## config.mk

```make
export PLATFORM = ihp-sg13g2
export DESIGN_NAME = fnd_scan_driver
export DESIGN_NICKNAME = d
export VERILOG_FILES = /design/src/rtl/fnd_pkg.sv /design/src/rtl/fnd_seg_decoder.sv /design/src/rtl/fnd_scan_driver.sv
export SDC_FILE = /design/constraint.sdc
export NUM_CORES = 1
export LEC_CHECK = 0
export BUFFER_PORTS_ARGS = -buffer_cell sg13g2_buf_2
export CORE_MARGIN = 20
export CORE_UTILIZATION = 50
export DETAILED_ROUTE_END_ITERATION = 10
export PLACE_DENSITY = 0.69
export SYNTH_ARGS = -nofsm -noshare
export SYNTH_HDL_FRONTEND = slang
export SYNTH_SLANG_ARGS = --single-unit
```

## constraint.sdc

```tcl
create_clock -name clk -period 5.3 [get_ports clk]
set_clock_uncertainty 0.1 [all_clocks]
set_input_delay 0.53 -clock clk [delete_from_list [all_inputs] [get_ports clk]]
set_output_delay 0.53 -clock clk [all_outputs]
set_load 0.01 [all_outputs]
```

## src/rtl/fnd_pkg.sv

```systemverilog
// fnd_pkg: segment patterns, digit-enable constants and enums shared by the FND scan driver.
package fnd_pkg;
    localparam logic [7:0] SEG_0     = 8'hC0;
    localparam logic [7:0] SEG_1     = 8'hF9;
    localparam logic [7:0] SEG_2     = 8'hA4;
    localparam logic [7:0] SEG_3     = 8'hB0;
    localparam logic [7:0] SEG_4     = 8'h99;
    localparam logic [7:0] SEG_5     = 8'h92;
    localparam logic [7:0] SEG_6     = 8'h82;
    localparam logic [7:0] SEG_7     = 8'hF8;
    localparam logic [7:0] SEG_8     = 8'h80;
    localparam logic [7:0] SEG_9     = 8'h90;
    localparam logic [7:0] SEG_BLANK = 8'hFF;
    localparam logic [7:0] SEG_DOT   = 8'h7F;
    localparam logic [3:0] COM_OFF   = 4'hF;

    typedef enum logic {VIEW_SEC_MSEC, VIEW_HOUR_MIN} view_mode_t;
    typedef enum logic {DEAD, DRIVE} scan_state_t;
endpackage

```

## src/rtl/fnd_seg_decoder.sv

```systemverilog
// fnd_seg_decoder: 4-bit BCD to active-low {dp,g,f,e,d,c,b,a}; non-decimal codes blank.
module fnd_seg_decoder
    import fnd_pkg::*;
(
    input  logic [3:0] bcd,
    output logic [7:0] seg
);
    always_comb begin
        case (bcd)
            4'd0:    seg = SEG_0;
            4'd1:    seg = SEG_1;
            4'd2:    seg = SEG_2;
            4'd3:    seg = SEG_3;
            4'd4:    seg = SEG_4;
            4'd5:    seg = SEG_5;
            4'd6:    seg = SEG_6;
            4'd7:    seg = SEG_7;
            4'd8:    seg = SEG_8;
            4'd9:    seg = SEG_9;
            default: seg = SEG_BLANK;
        endcase
    end
endmodule

```

## src/rtl/fnd_scan_driver.sv

```systemverilog
// fnd_scan_driver: multiplexed 4-digit common-anode drive with dead-time blanking and frame snapshot.
// Optional: FND_LEADING_ZERO_BLANK_EN blanks zero tens digits.
module fnd_scan_driver
    import fnd_pkg::*;
#(
    parameter int DEAD_CYCLES = 4,
    parameter int SEL_WIDTH   = 3
) (
    input  logic                 clk,
    input  logic                 reset,
    input  logic [SEL_WIDTH-1:0] digit_sel,
    input  logic [6:0]           i_msec,
    input  logic [5:0]           i_sec,
    input  logic [5:0]           i_min,
    input  logic [4:0]           i_hour,
    input  logic                 sw_mode,
    output logic [3:0]           fnd_com,
    output logic [7:0]           fnd_data
);
    localparam int CW = DEAD_CYCLES > 1 ? $clog2(DEAD_CYCLES + 1) : 1;
    localparam logic [CW-1:0] CNT_INIT = CW'(DEAD_CYCLES);

    scan_state_t          state, state_nxt;
    logic [CW-1:0]        dead_cnt, cnt_nxt;
    logic [SEL_WIDTH-1:0] prev_sel;
    logic [6:0]           snap_msec;
    logic [5:0]           snap_sec, snap_min;
    logic [4:0]           snap_hour;
    view_mode_t           snap_mode;
    logic                 changed, wrap, lz_blank;
    logic [1:0]           p;
    logic [6:0]           val;
    logic [3:0]           tens, ones, digit;
    logic [7:0]           seg, data_nxt;
    logic [3:0]           com_nxt;

    fnd_seg_decoder u_dec (.bcd(digit), .seg(seg));

    always_comb begin
        changed   = digit_sel != prev_sel;
        wrap      = prev_sel == SEL_WIDTH'(7) && digit_sel == '0;
        state_nxt = changed ? DEAD : (state == DEAD && dead_cnt == '0) ? DRIVE : state;
        cnt_nxt   = changed ? CNT_INIT : (state == DEAD && dead_cnt != '0) ? dead_cnt - CW'(1) : dead_cnt;
        p         = prev_sel[1:0];
        // p0/p1 show the low field of the view, p2/p3 the high field
        val       = p[1] ? (snap_mode == VIEW_HOUR_MIN ? {2'b0, snap_hour} : {1'b0, snap_sec})
                         : (snap_mode == VIEW_HOUR_MIN ? {1'b0, snap_min} : snap_msec);
        tens      = 4'(val / 7'd10);
        ones      = 4'(val % 7'd10);
        digit     = p[0] ? tens : ones;
`ifdef FND_LEADING_ZERO_BLANK_EN
        lz_blank  = p[0] && tens == 4'd0;
`else
        lz_blank  = 1'b0;
`endif
        com_nxt   = state_nxt == DEAD ? COM_OFF : ~(4'b0001 << p);
        data_nxt  = state_nxt == DEAD ? SEG_BLANK
                  : prev_sel[2] ? ((p == 2'd2 && snap_msec < 7'd50) ? SEG_DOT : SEG_BLANK)
                  : lz_blank ? SEG_BLANK : seg;
    end

    always_ff @(posedge clk or posedge reset) begin
        if (reset) begin
            state     <= DEAD;
            dead_cnt  <= CNT_INIT;
            prev_sel  <= '0;
            snap_msec <= '0;
            snap_sec  <= '0;
            snap_min  <= '0;
            snap_hour <= '0;
            snap_mode <= VIEW_SEC_MSEC;
            fnd_com   <= COM_OFF;
            fnd_data  <= SEG_BLANK;
        end else begin
            state    <= state_nxt;
            dead_cnt <= cnt_nxt;
            prev_sel <= digit_sel;
            fnd_com  <= com_nxt;
            fnd_data <= data_nxt;
            if (wrap) begin
                snap_msec <= i_msec > 7'd99 ? 7'd99 : i_msec;
                snap_sec  <= i_sec > 6'd59 ? 6'd59 : i_sec;
                snap_min  <= i_min > 6'd59 ? 6'd59 : i_min;
                snap_hour <= i_hour > 5'd23 ? 5'd23 : i_hour;
                snap_mode <= view_mode_t'(sw_mode);
            end
        end
    end
endmodule

```

==> flow_metrics.tcl, run 1 <==
set metrics [dict create \
    outcome "finished, final reports clean" \
    drtAntennaViolNets 0 \
    setup_tns_ps 0 \
    syn_nets 340 \
    drv_cap 0 \
    final_nets 395 \
    ctsResizeCount 0 \
    routed_wl_mm 8.55 \
    dp.cells 354 \
    clk_latency_ps 230 \
    viasPerCell 6.29 \
    crit_fanout 8 \
    final_layout_size_suffix_gt1_frac 0.150 \
    fin_crit_ps 2290 \
    ys_types 31 \
    whs_ps 191 \
    cts_tree "built" \
    avgSynthCellArea_sq_um 15.8 \
    hp-start "snap_sec[1]" \
    yosysWarnings 1 \
    die_area_sq_mm 0.0193 \
    diodes 0 \
    setup_ws_ps 3010 \
    rows 25 \
    grt_pass1_vias 2297 \
    finalMaxSlewViolations 0 \
    p_per_area_mw_per_mm2 161 \
    wl_per_cell_um 23.3 \
    grtUsageTotal 0.0631 \
    cts_buffers 9 \
    dr_total_vias 2310 \
    grt_util_metal4 0.00216 \
    ios 42 \
    synth_area_sq_mm 0.00491 \
    cts_hold_buf 0 \
    grt_overflow 0 \
    drv_fanout 0 \
    cp.required_ps 5300 \
    synth_ff_type "dfrbpq_1" \
    tightest_slew_ps 357 \
    total_power_uw 865 \
    syn2layout_area_growth_pct 9.54 \
    clock_path_buffers 2 \
    worst_setup_path_start_kind "register" \
    antenna_found_initial 0 \
    hold_violations 0 \
    portBuffers 41 \
    stdcell_count 367 \
    synth-seq-cells 44 \
    gp_congestion 0.533 \
    max_slew_margin 0.858 \
    fin_crit_sh 0.432 \
    hold_class "register to register" \
    leakage_nw 272 \
    use_metal3 0.0945 \
    rsz0062_at_grt "false" \
    worstPathArrival_ps 2290 \
    grt_max_degree 9 \
    cts_root_buf "buf_4" \
    netlist_instances 310 \
    grt.busiest_layer "Metal2" \
    ir_drop_uv 2000 \
    chipWidth_um 139 \
    grt_pass1_wl_mm 14.0 \
    crit_type "register to register" \
    grtUsagemetal2 0.165 \
    postCtsSetupBuffers 0 \
    drt_pass1_iterations 4 \
    reg2reg_from "prev_sel[1]" \
    coreArea_sq_mm 0.00934 \
    initial_utilization 0.525 \
    drt_iter0_drc 110 \
    final_cell_mix "44 x dfrbpq_1, 43 x inv_1, 41 x buf_2" \
    cp-end-kind "register" \
    post-route-drc-count 0 \
    cts.clk_slew.worst_paths_ps 40 \
    fmax_mhz 437 \
    seq_area_frac_synth 0.439 \
    final_common_cell "dfrbpq_1" \
    tap_cells 0 \
    clock_sinks 44 \
    finalSetupViolations 0 \
    die_h_um 139 \
    crit_start "prev_sel[1]" \
    pre_cts_ws_ps 3040 \
    hpwl_mm 6.92 \
    h-tree-depth 3 \
]
==> layout make-up <==
cell class	instances	area [sq um]
clock buffer	9	131
clock inverter	4	21.8
fill	523	3970
inverter	40	223
multi-input combinational	209	2330
sequential	44	2160
timing repair buffer	61	517
==> cells in the mapped netlist (2+ instances only) <==
cell | instances | area [sq um]
dfrbpq_1 | 44 | 2160
inv_1 | 39 | 212
nand2_1 | 27 | 196
o21ai_1 | 27 | 245
a21oi_1 | 26 | 236
nand3_1 | 15 | 136
mux2_1 | 14 | 254
nor2_1 | 14 | 102
nor3_1 | 14 | 127
a22oi_1 | 7 | 75.9
buf_1 | 7 | 50.8
mux4_1 | 7 | 267
nand2b_1 | 7 | 63.5
a221oi_1 | 6 | 87.1
a21o_1 | 5 | 63.5
and2_1 | 5 | 45.4
and4_1 | 5 | 72.6
nand4_1 | 5 | 54.4
buf_2 | 4 | 36.3
nor2b_1 | 4 | 36.3
nor4_1 | 4 | 43.5
or2_1 | 4 | 36.3
xnor2_1 | 4 | 58.1
buf_4 | 3 | 43.5
buf_8 | 3 | 70.8
a21o_2 | 2 | 29.0
and3_1 | 2 | 25.4
nor3_2 | 2 | 32.7
or4_1 | 2 | 29.0
==> worst paths after layout <==
path	to	slack, ps	cells after the start
min	snap_sec[1]	190	2
max reg2reg	fnd_data[6]	3010	11
min in group asynchronous	prev_sel[2]	500	2
max	fnd_data[6]	3010	11
max in group asynchronous	snap_hour[2]	3890	5
min reg2reg	snap_sec[1]	190	2
==> kinds of logic (layout without fill, tap and decap cells) <==
group	after synthesis	count (layout)	share of synthesized area
xor gates and xnor gates	4	4	0.0118
and+or+nand+nor	111	111	0.206
DFF	44	44	0.439
buffers and inverters	57	114	0.0865
AOI/OAI and AO/OA	73	73	0.150
muxes	21	21	0.106
==> flip-flops by register name (all words and copies together) (netlist names) <==
name,count
fnd_data,8
snap_msec,7
snap_min,6
snap_sec,6
snap_hour,5
fnd_com,4
dead_cnt,3
prev_sel,3
snap_mode,1
state,1
==> per-stage QoR <==
step                 util  cell area [sq um]
detailed placement  0.559               5220
CTS                 0.575               5380
global placement    0.559               5220
floorplan               -               4910
global route        0.575               5380
finish              0.575               5380
==> where the power goes <==
part	internal, mW	switching, mW
Combinational	0.0929	0.124
Sequential	0.493	0.0201
Clock	0.0646	0.0711
==> worst max-delay path, cell delays in order (launching register included) <==
cell      delay [ps]
dfrbpq_1         190
buf_1            270
inv_4            120
a22oi_1          280
buf_1            210
mux2_1           190
o21ai_1           40
and4_1           180
a21o_2           150
nand3_1          210
and2_1           140
nor3_2            80
==> metal layers <==
metal   wire (um)  part of all wire  vias up
Metal1          -                 -     1232
Metal4        440             0.051        3
Metal3       3740              0.44       65
Metal5          6           0.00070        -
Metal2       4370              0.51     1010
Power figures use the tool's default switching activity.
==> inputs of run 2 (changes only) <==
==> constraint.sdc (replaced) <==
create_clock -name clk -period 2.2 [get_ports clk]
set_clock_uncertainty 0.1 [all_clocks]
set_input_delay 0.22 -clock clk [delete_from_list [all_inputs] [get_ports clk]]
set_output_delay 0.22 -clock clk [all_outputs]
set_load 0.01 [all_outputs]
==> run 2 against run 1 <==
Net effect: core utilization is 1.3 points higher; sequential power is 140% higher; combinational power grew to 2.5 times the previous value; global-route usage is 0.073 points lower; sequential share of layout area is 0.89 points lower.
==> flow_metrics.tcl, run 2 (synthesis results as in run 1) <==
set metrics [dict create \
    fmax_mhz 481 \
    cp.required_ps 2210 \
    cts_tree "built" \
    wl_metal3_mm 3.88 \
    cp_slowest_cell "nand3_1" \
    crit_fanout 8 \
    final_common_cell "buf_2" \
    grt_overflow 0 \
    drtAntennaViolNets 0 \
    post-route-drc-count 0 \
    drt_pass1_iterations 4 \
    antenna_found_initial 0 \
    setup_tns_ps 0 \
    leakage_nw 263 \
    outcome "finished, final reports clean" \
    grt_pass1_wl_mm 13.8 \
    post-route-cell-area_sq_mm 0.00550 \
    cts_root_buf "buf_4" \
    diodes 0 \
    grt_util_metal4 0.00144 \
    max_slew_margin 0.856 \
    coreArea_sq_mm 0.00934 \
    ios 42 \
    grt_pass1_vias 2284 \
    viasPerCell 6.19 \
    metal2Wirelength_mm 4.64 \
    final_layout_size_suffix_gt1_frac 0.159 \
    worstPathArrival_ps 2090 \
    grtUsagemetal2 0.155 \
    drv_fanout 0 \
    wl_metal4_um 244 \
    hold_violations 0 \
    finalMaxSlewViolations 0 \
    final_nets 406 \
    cp-end-kind "register" \
    drv_cap 0 \
    ir_drop_uv 3570 \
    grt_max_degree 9 \
    fin_crit_sh 0.945 \
    syn2layout_area_growth_pct 12.0 \
    cp_num_buf_inv 1 \
    finalSetupViolations 0 \
    cts_buffers 9 \
    gp_congestion 0.534 \
    place_area_sq_mm 0.00527 \
    p_per_area_mw_per_mm2 384 \
    final_cell_mix "45 x buf_2, 44 x dfrbpq_1, 43 x inv_1" \
    tap_cells 0 \
    clock_path_buffers 2 \
    grt.busiest_layer "Metal2" \
    clock_sinks 44 \
    tightest_slew_ps 361 \
    top_register "fnd_data" \
    die_area_sq_mm 0.0193 \
    rsz0062_at_grt "false" \
    hpwl_mm 7.06 \
    rows 25 \
    cp_top_family "simple AND/OR/NAND/NOR gates" \
    cts.clk_slew.worst_paths_ps 50 \
    drt_iter0_drc 103 \
    routed_wl_mm 8.78 \
    die_h_um 139 \
    crit_type "register to register" \
    grtUsageTotal 0.0624 \
    portBuffers 41 \
    top_regs "fnd_data (8), snap_msec (7)" \
    h-tree-depth 3 \
    hold_class "primary input to register" \
    worst_setup_path_start_kind "register" \
    largest_reg_flops 8 \
    fin_crit_ps 2080 \
    initial_utilization 0.525 \
    critical-path-max-stage-delay_ps 270 \
    path_cells "buf_1 > nand2b_1 > nand3_1 > a21oi_1 > a21o_1 > nand3_1 > and2_1 > a21o_1 > o21ai_1 > and3_1" \
    use_metal3 0.100 \
    chipWidth_um 139 \
    dr_total_vias 2340 \
    wl_per_cell_um 23.2 \
    clk_latency_ps 230 \
]
[run 2: where the power goes]
part | internal [mW] | switching (mW)
registers | 1.19 | 0.0490
logic | 0.241 | 0.307
clock network | 0.156 | 0.169
[run 2: metal layers]
layer,vias up,part of all wire
Metal1,1260,-
Metal2,1023,0.53
Metal3,53,0.44
Metal4,4,0.028
Metal5,-,0.0015
[run 2: area by class of cell]
cell class | count | area (sq um)
fillers | 527 | 3850
flip-flops and latches | 44 | 2160
multi-input cells | 209 | 2330
repair buffers | 72 | 639
inverters | 40 | 223
clock inverters | 4 | 21.8
clock buffers | 9 | 131
[run 2: timing repair]
item                                    4_1_cts  5_1_grt
setup buffers                                 0        2
endpoints found under the hold margin         3        0
endpoints found under the setup margin        0        5
hold buffers                                  3        0
resized for setup                             0        0
[run 2: final timing paths]
kind	startpoint	endpoint	slack [ps]	cells past startpoint
min in group asynchronous	reset	snap_mode	220	2
max in group asynchronous	reset	fnd_data[6]	1280	4
hold / removal	i_msec[0]	snap_msec[0]	50	3
setup reg to reg	snap_mode	fnd_data[4]	120	10
setup / recovery	snap_mode	fnd_data[4]	120	10
hold reg to reg	snap_hour[0]	snap_hour[0]	200	2
[run 2: stage by stage]
stage                util  power [mW]  cells  hold slack (ps)  worst slack, ps
floorplan               -        1.67    310              152              418
global placement    0.564        1.76    360              186              174
detailed placement  0.564        1.77    360              188             93.7
CTS                 0.586        2.10    376             39.7             84.1
global route        0.588        2.21    378             32.3            0.366
finish              0.588        2.11    378             52.1              120
[run 2: worst reg2reg max path, stage by stage, from the launching register on]
cell and delay [ps]:
dfrbpq_1 220, buf_1 170, nand2b_1 100, nand3_1 270
a21oi_1 210, a21o_1 150, nand3_1 150, and2_1 130
a21o_1 200, o21ai_1 130, and3_1 130
==> inputs of run 3 (changes only) <==
--- a/config.mk
+++ b/config.mk
@@ -8,6 +8,7 @@
 export BUFFER_PORTS_ARGS = -buffer_cell sg13g2_buf_2
 export CORE_MARGIN = 20
 export CORE_UTILIZATION = 50
+export CTS_CLUSTER_SIZE = 7
 export DETAILED_ROUTE_END_ITERATION = 10
 export PLACE_DENSITY = 0.69
 export SYNTH_ARGS = -nofsm -noshare
==> constraint.sdc (replaced) <==
create_clock -name clk -period 2.2 [get_ports clk]
set_clock_uncertainty 0.1 [all_clocks]
set_input_delay 0.44 -clock clk [delete_from_list [all_inputs] [get_ports clk]]
set_output_delay 0.44 -clock clk [all_outputs]
set_load 0.01 [all_outputs]
==> run 3 against run 2 <==
Net effect: largest cell class unchanged; first-iteration DRC count grew 59%; non-clock buffer count increased by 4; sequential power about the same; design area is 0.30% higher; largest power group unchanged; hold slack gained 140 ps.
==> flow_metrics.tcl, run 3 (synthesis results as in run 1) <==
set metrics [dict create \
    die_h_um 139 \
    rsz0062_at_grt "false" \
    fin_crit_ps 2070 \
    path_cells "buf_4 > mux4_1 > buf_1 > buf_1 > nor2_1 > o21ai_1 > a21oi_1 > nand2_1 > and2_1 > o21ai_1 > and3_1" \
    top_register "fnd_data" \
    antenna_found_initial 0 \
    post-route-drc-count 0 \
    finalSetupViolations 0 \
    gp_congestion 0.538 \
    tightest_slew_ps 372 \
    stdcell_count 382 \
    cp_slowest_cell "dfrbpq_1" \
    ios 42 \
    cts_buffers 9 \
    cts.clk_slew.worst_paths_ps 50 \
    ir_drop_uv 3660 \
    wl_per_cell_um 23.5 \
    fillCellCount 517 \
    final_layout_size_suffix_gt1_frac 0.162 \
    whs_ps 195 \
    drv_fanout 0 \
    fmax_mhz 484 \
    drt_iter0_drc 164 \
    drtAntennaViolNets 0 \
    syn2layout_area_growth_pct 12.3 \
    post-route-cell-area_sq_mm 0.00551 \
    setup_tns_ps 0 \
    diodes 0 \
    chipWidth_um 139 \
    leakage_nw 264 \
    portBuffers 41 \
    routed_wl_mm 8.99 \
    cp.required_ps 2220 \
    worst_setup_path_start_kind "register" \
    hold_violations 0 \
    clock_sinks 44 \
    grt_max_degree 9 \
    cts_root_buf "buf_4" \
    clk_latency_ps 230 \
    viasPerCell 6.37 \
    outcome "finished, final reports clean" \
    drv_cap 0 \
    cp_top_family "simple AND/OR/NAND/NOR gates" \
    grt_overflow 0 \
    drt_pass1_iterations 4 \
    cp_num_buf_inv 3 \
    h-tree-depth 3 \
    crit_fanout 7 \
    clock_path_buffers 2 \
    finalMaxSlewViolations 0 \
    cp-end-kind "register" \
    largest_reg_flops 8 \
    final_util 0.590 \
    p_per_area_mw_per_mm2 386 \
    final_nets 410 \
    max_slew_margin 0.852 \
    worstPathArrival_ps 2090 \
    top_regs "fnd_data (8), snap_msec (7)" \
    grtUsageTotal 0.0650 \
    hold_class "register to register" \
    dp.cells 363 \
    rows 25 \
    initial_utilization 0.525 \
    crit_type "register to register" \
    dr_total_vias 2435 \
    place_area_sq_mm 0.00531 \
    die_area_sq_mm 0.0193 \
    fin_crit_sh 0.940 \
    grt_pass1_wl_mm 14.3 \
    hpwl_mm 7.10 \
    cts_tree "built" \
    coreArea_sq_mm 0.00934 \
    grt_pass1_vias 2341 \
    critical-path-max-stage-delay_ps 260 \
    final_cell_mix "44 x dfrbpq_1, 44 x buf_2, 43 x inv_1" \
    cts_hold_buf 0 \
    tap_cells 0 \
]
-- run 3: area by class of cell --
cell class | count | area [sq um] | share of cell area
multi-input cells | 209 | 2330 | 0.423
flip-flops and latches | 44 | 2160 | 0.391
repair buffers | 76 | 653 | 0.118
inverters | 40 | 223 | 0.0405
clock buffers | 9 | 131 | 0.0237
clock inverters | 4 | 21.8 | 0.00395
-- run 3: repair_timing --
action / in CTS / in global routing
setup buffers: 0 / 6
endpoints found under the hold margin: 0 / 0
resized for setup: 0 / 1
endpoints found under the setup margin: 0 / 6
-- run 3: per-stage QoR --
stage          power [mW]  worst slack (ps)
2_1_floorplan        1.67               418
3_3_place_gp         1.77               145
3_5_place_dp         1.78              88.1
4_1_cts              2.11              65.5
5_1_grt              2.23              11.4
6_report             2.13               133
-- run 3: power breakdown --
group / switching, mW / internal, mW
clock: 0.179 / 0.156
combinational: 0.313 / 0.248
sequential: 0.0453 / 1.19
total: 0.537 / 1.59
-- run 3: final timing paths --
path | startpoint | end | slack [ps] | cells after the start
min in group asynchronous | reset | prev_sel[0] | 440 | 2
max | prev_sel[1] | fnd_data[4] | 130 | 11
max in group asynchronous | reset | fnd_data[5] | 1030 | 4
min reg2reg | snap_min[0] | snap_min[0] | 200 | 2
min | snap_min[0] | snap_min[0] | 200 | 2
max reg2reg | prev_sel[1] | fnd_data[4] | 130 | 11
-- run 3: metal layers --
metal,GRT usage,vias up,wire length [um]
Metal2,0.167,1066,4530
Metal4,0.000481,2,530
Metal3,0.101,97,3920
Metal1,-,1270,-
Metal5,0,-,5
-- run 3: worst register-to-register path, stage by stage (launching register included) --
cell      delay [ps]
dfrbpq_1         260
buf_4            190
mux4_1           270
buf_1            150
buf_1            130
nor2_1           140
o21ai_1           90
a21oi_1           80
nand2_1          130
and2_1           170
o21ai_1          120
and3_1           140
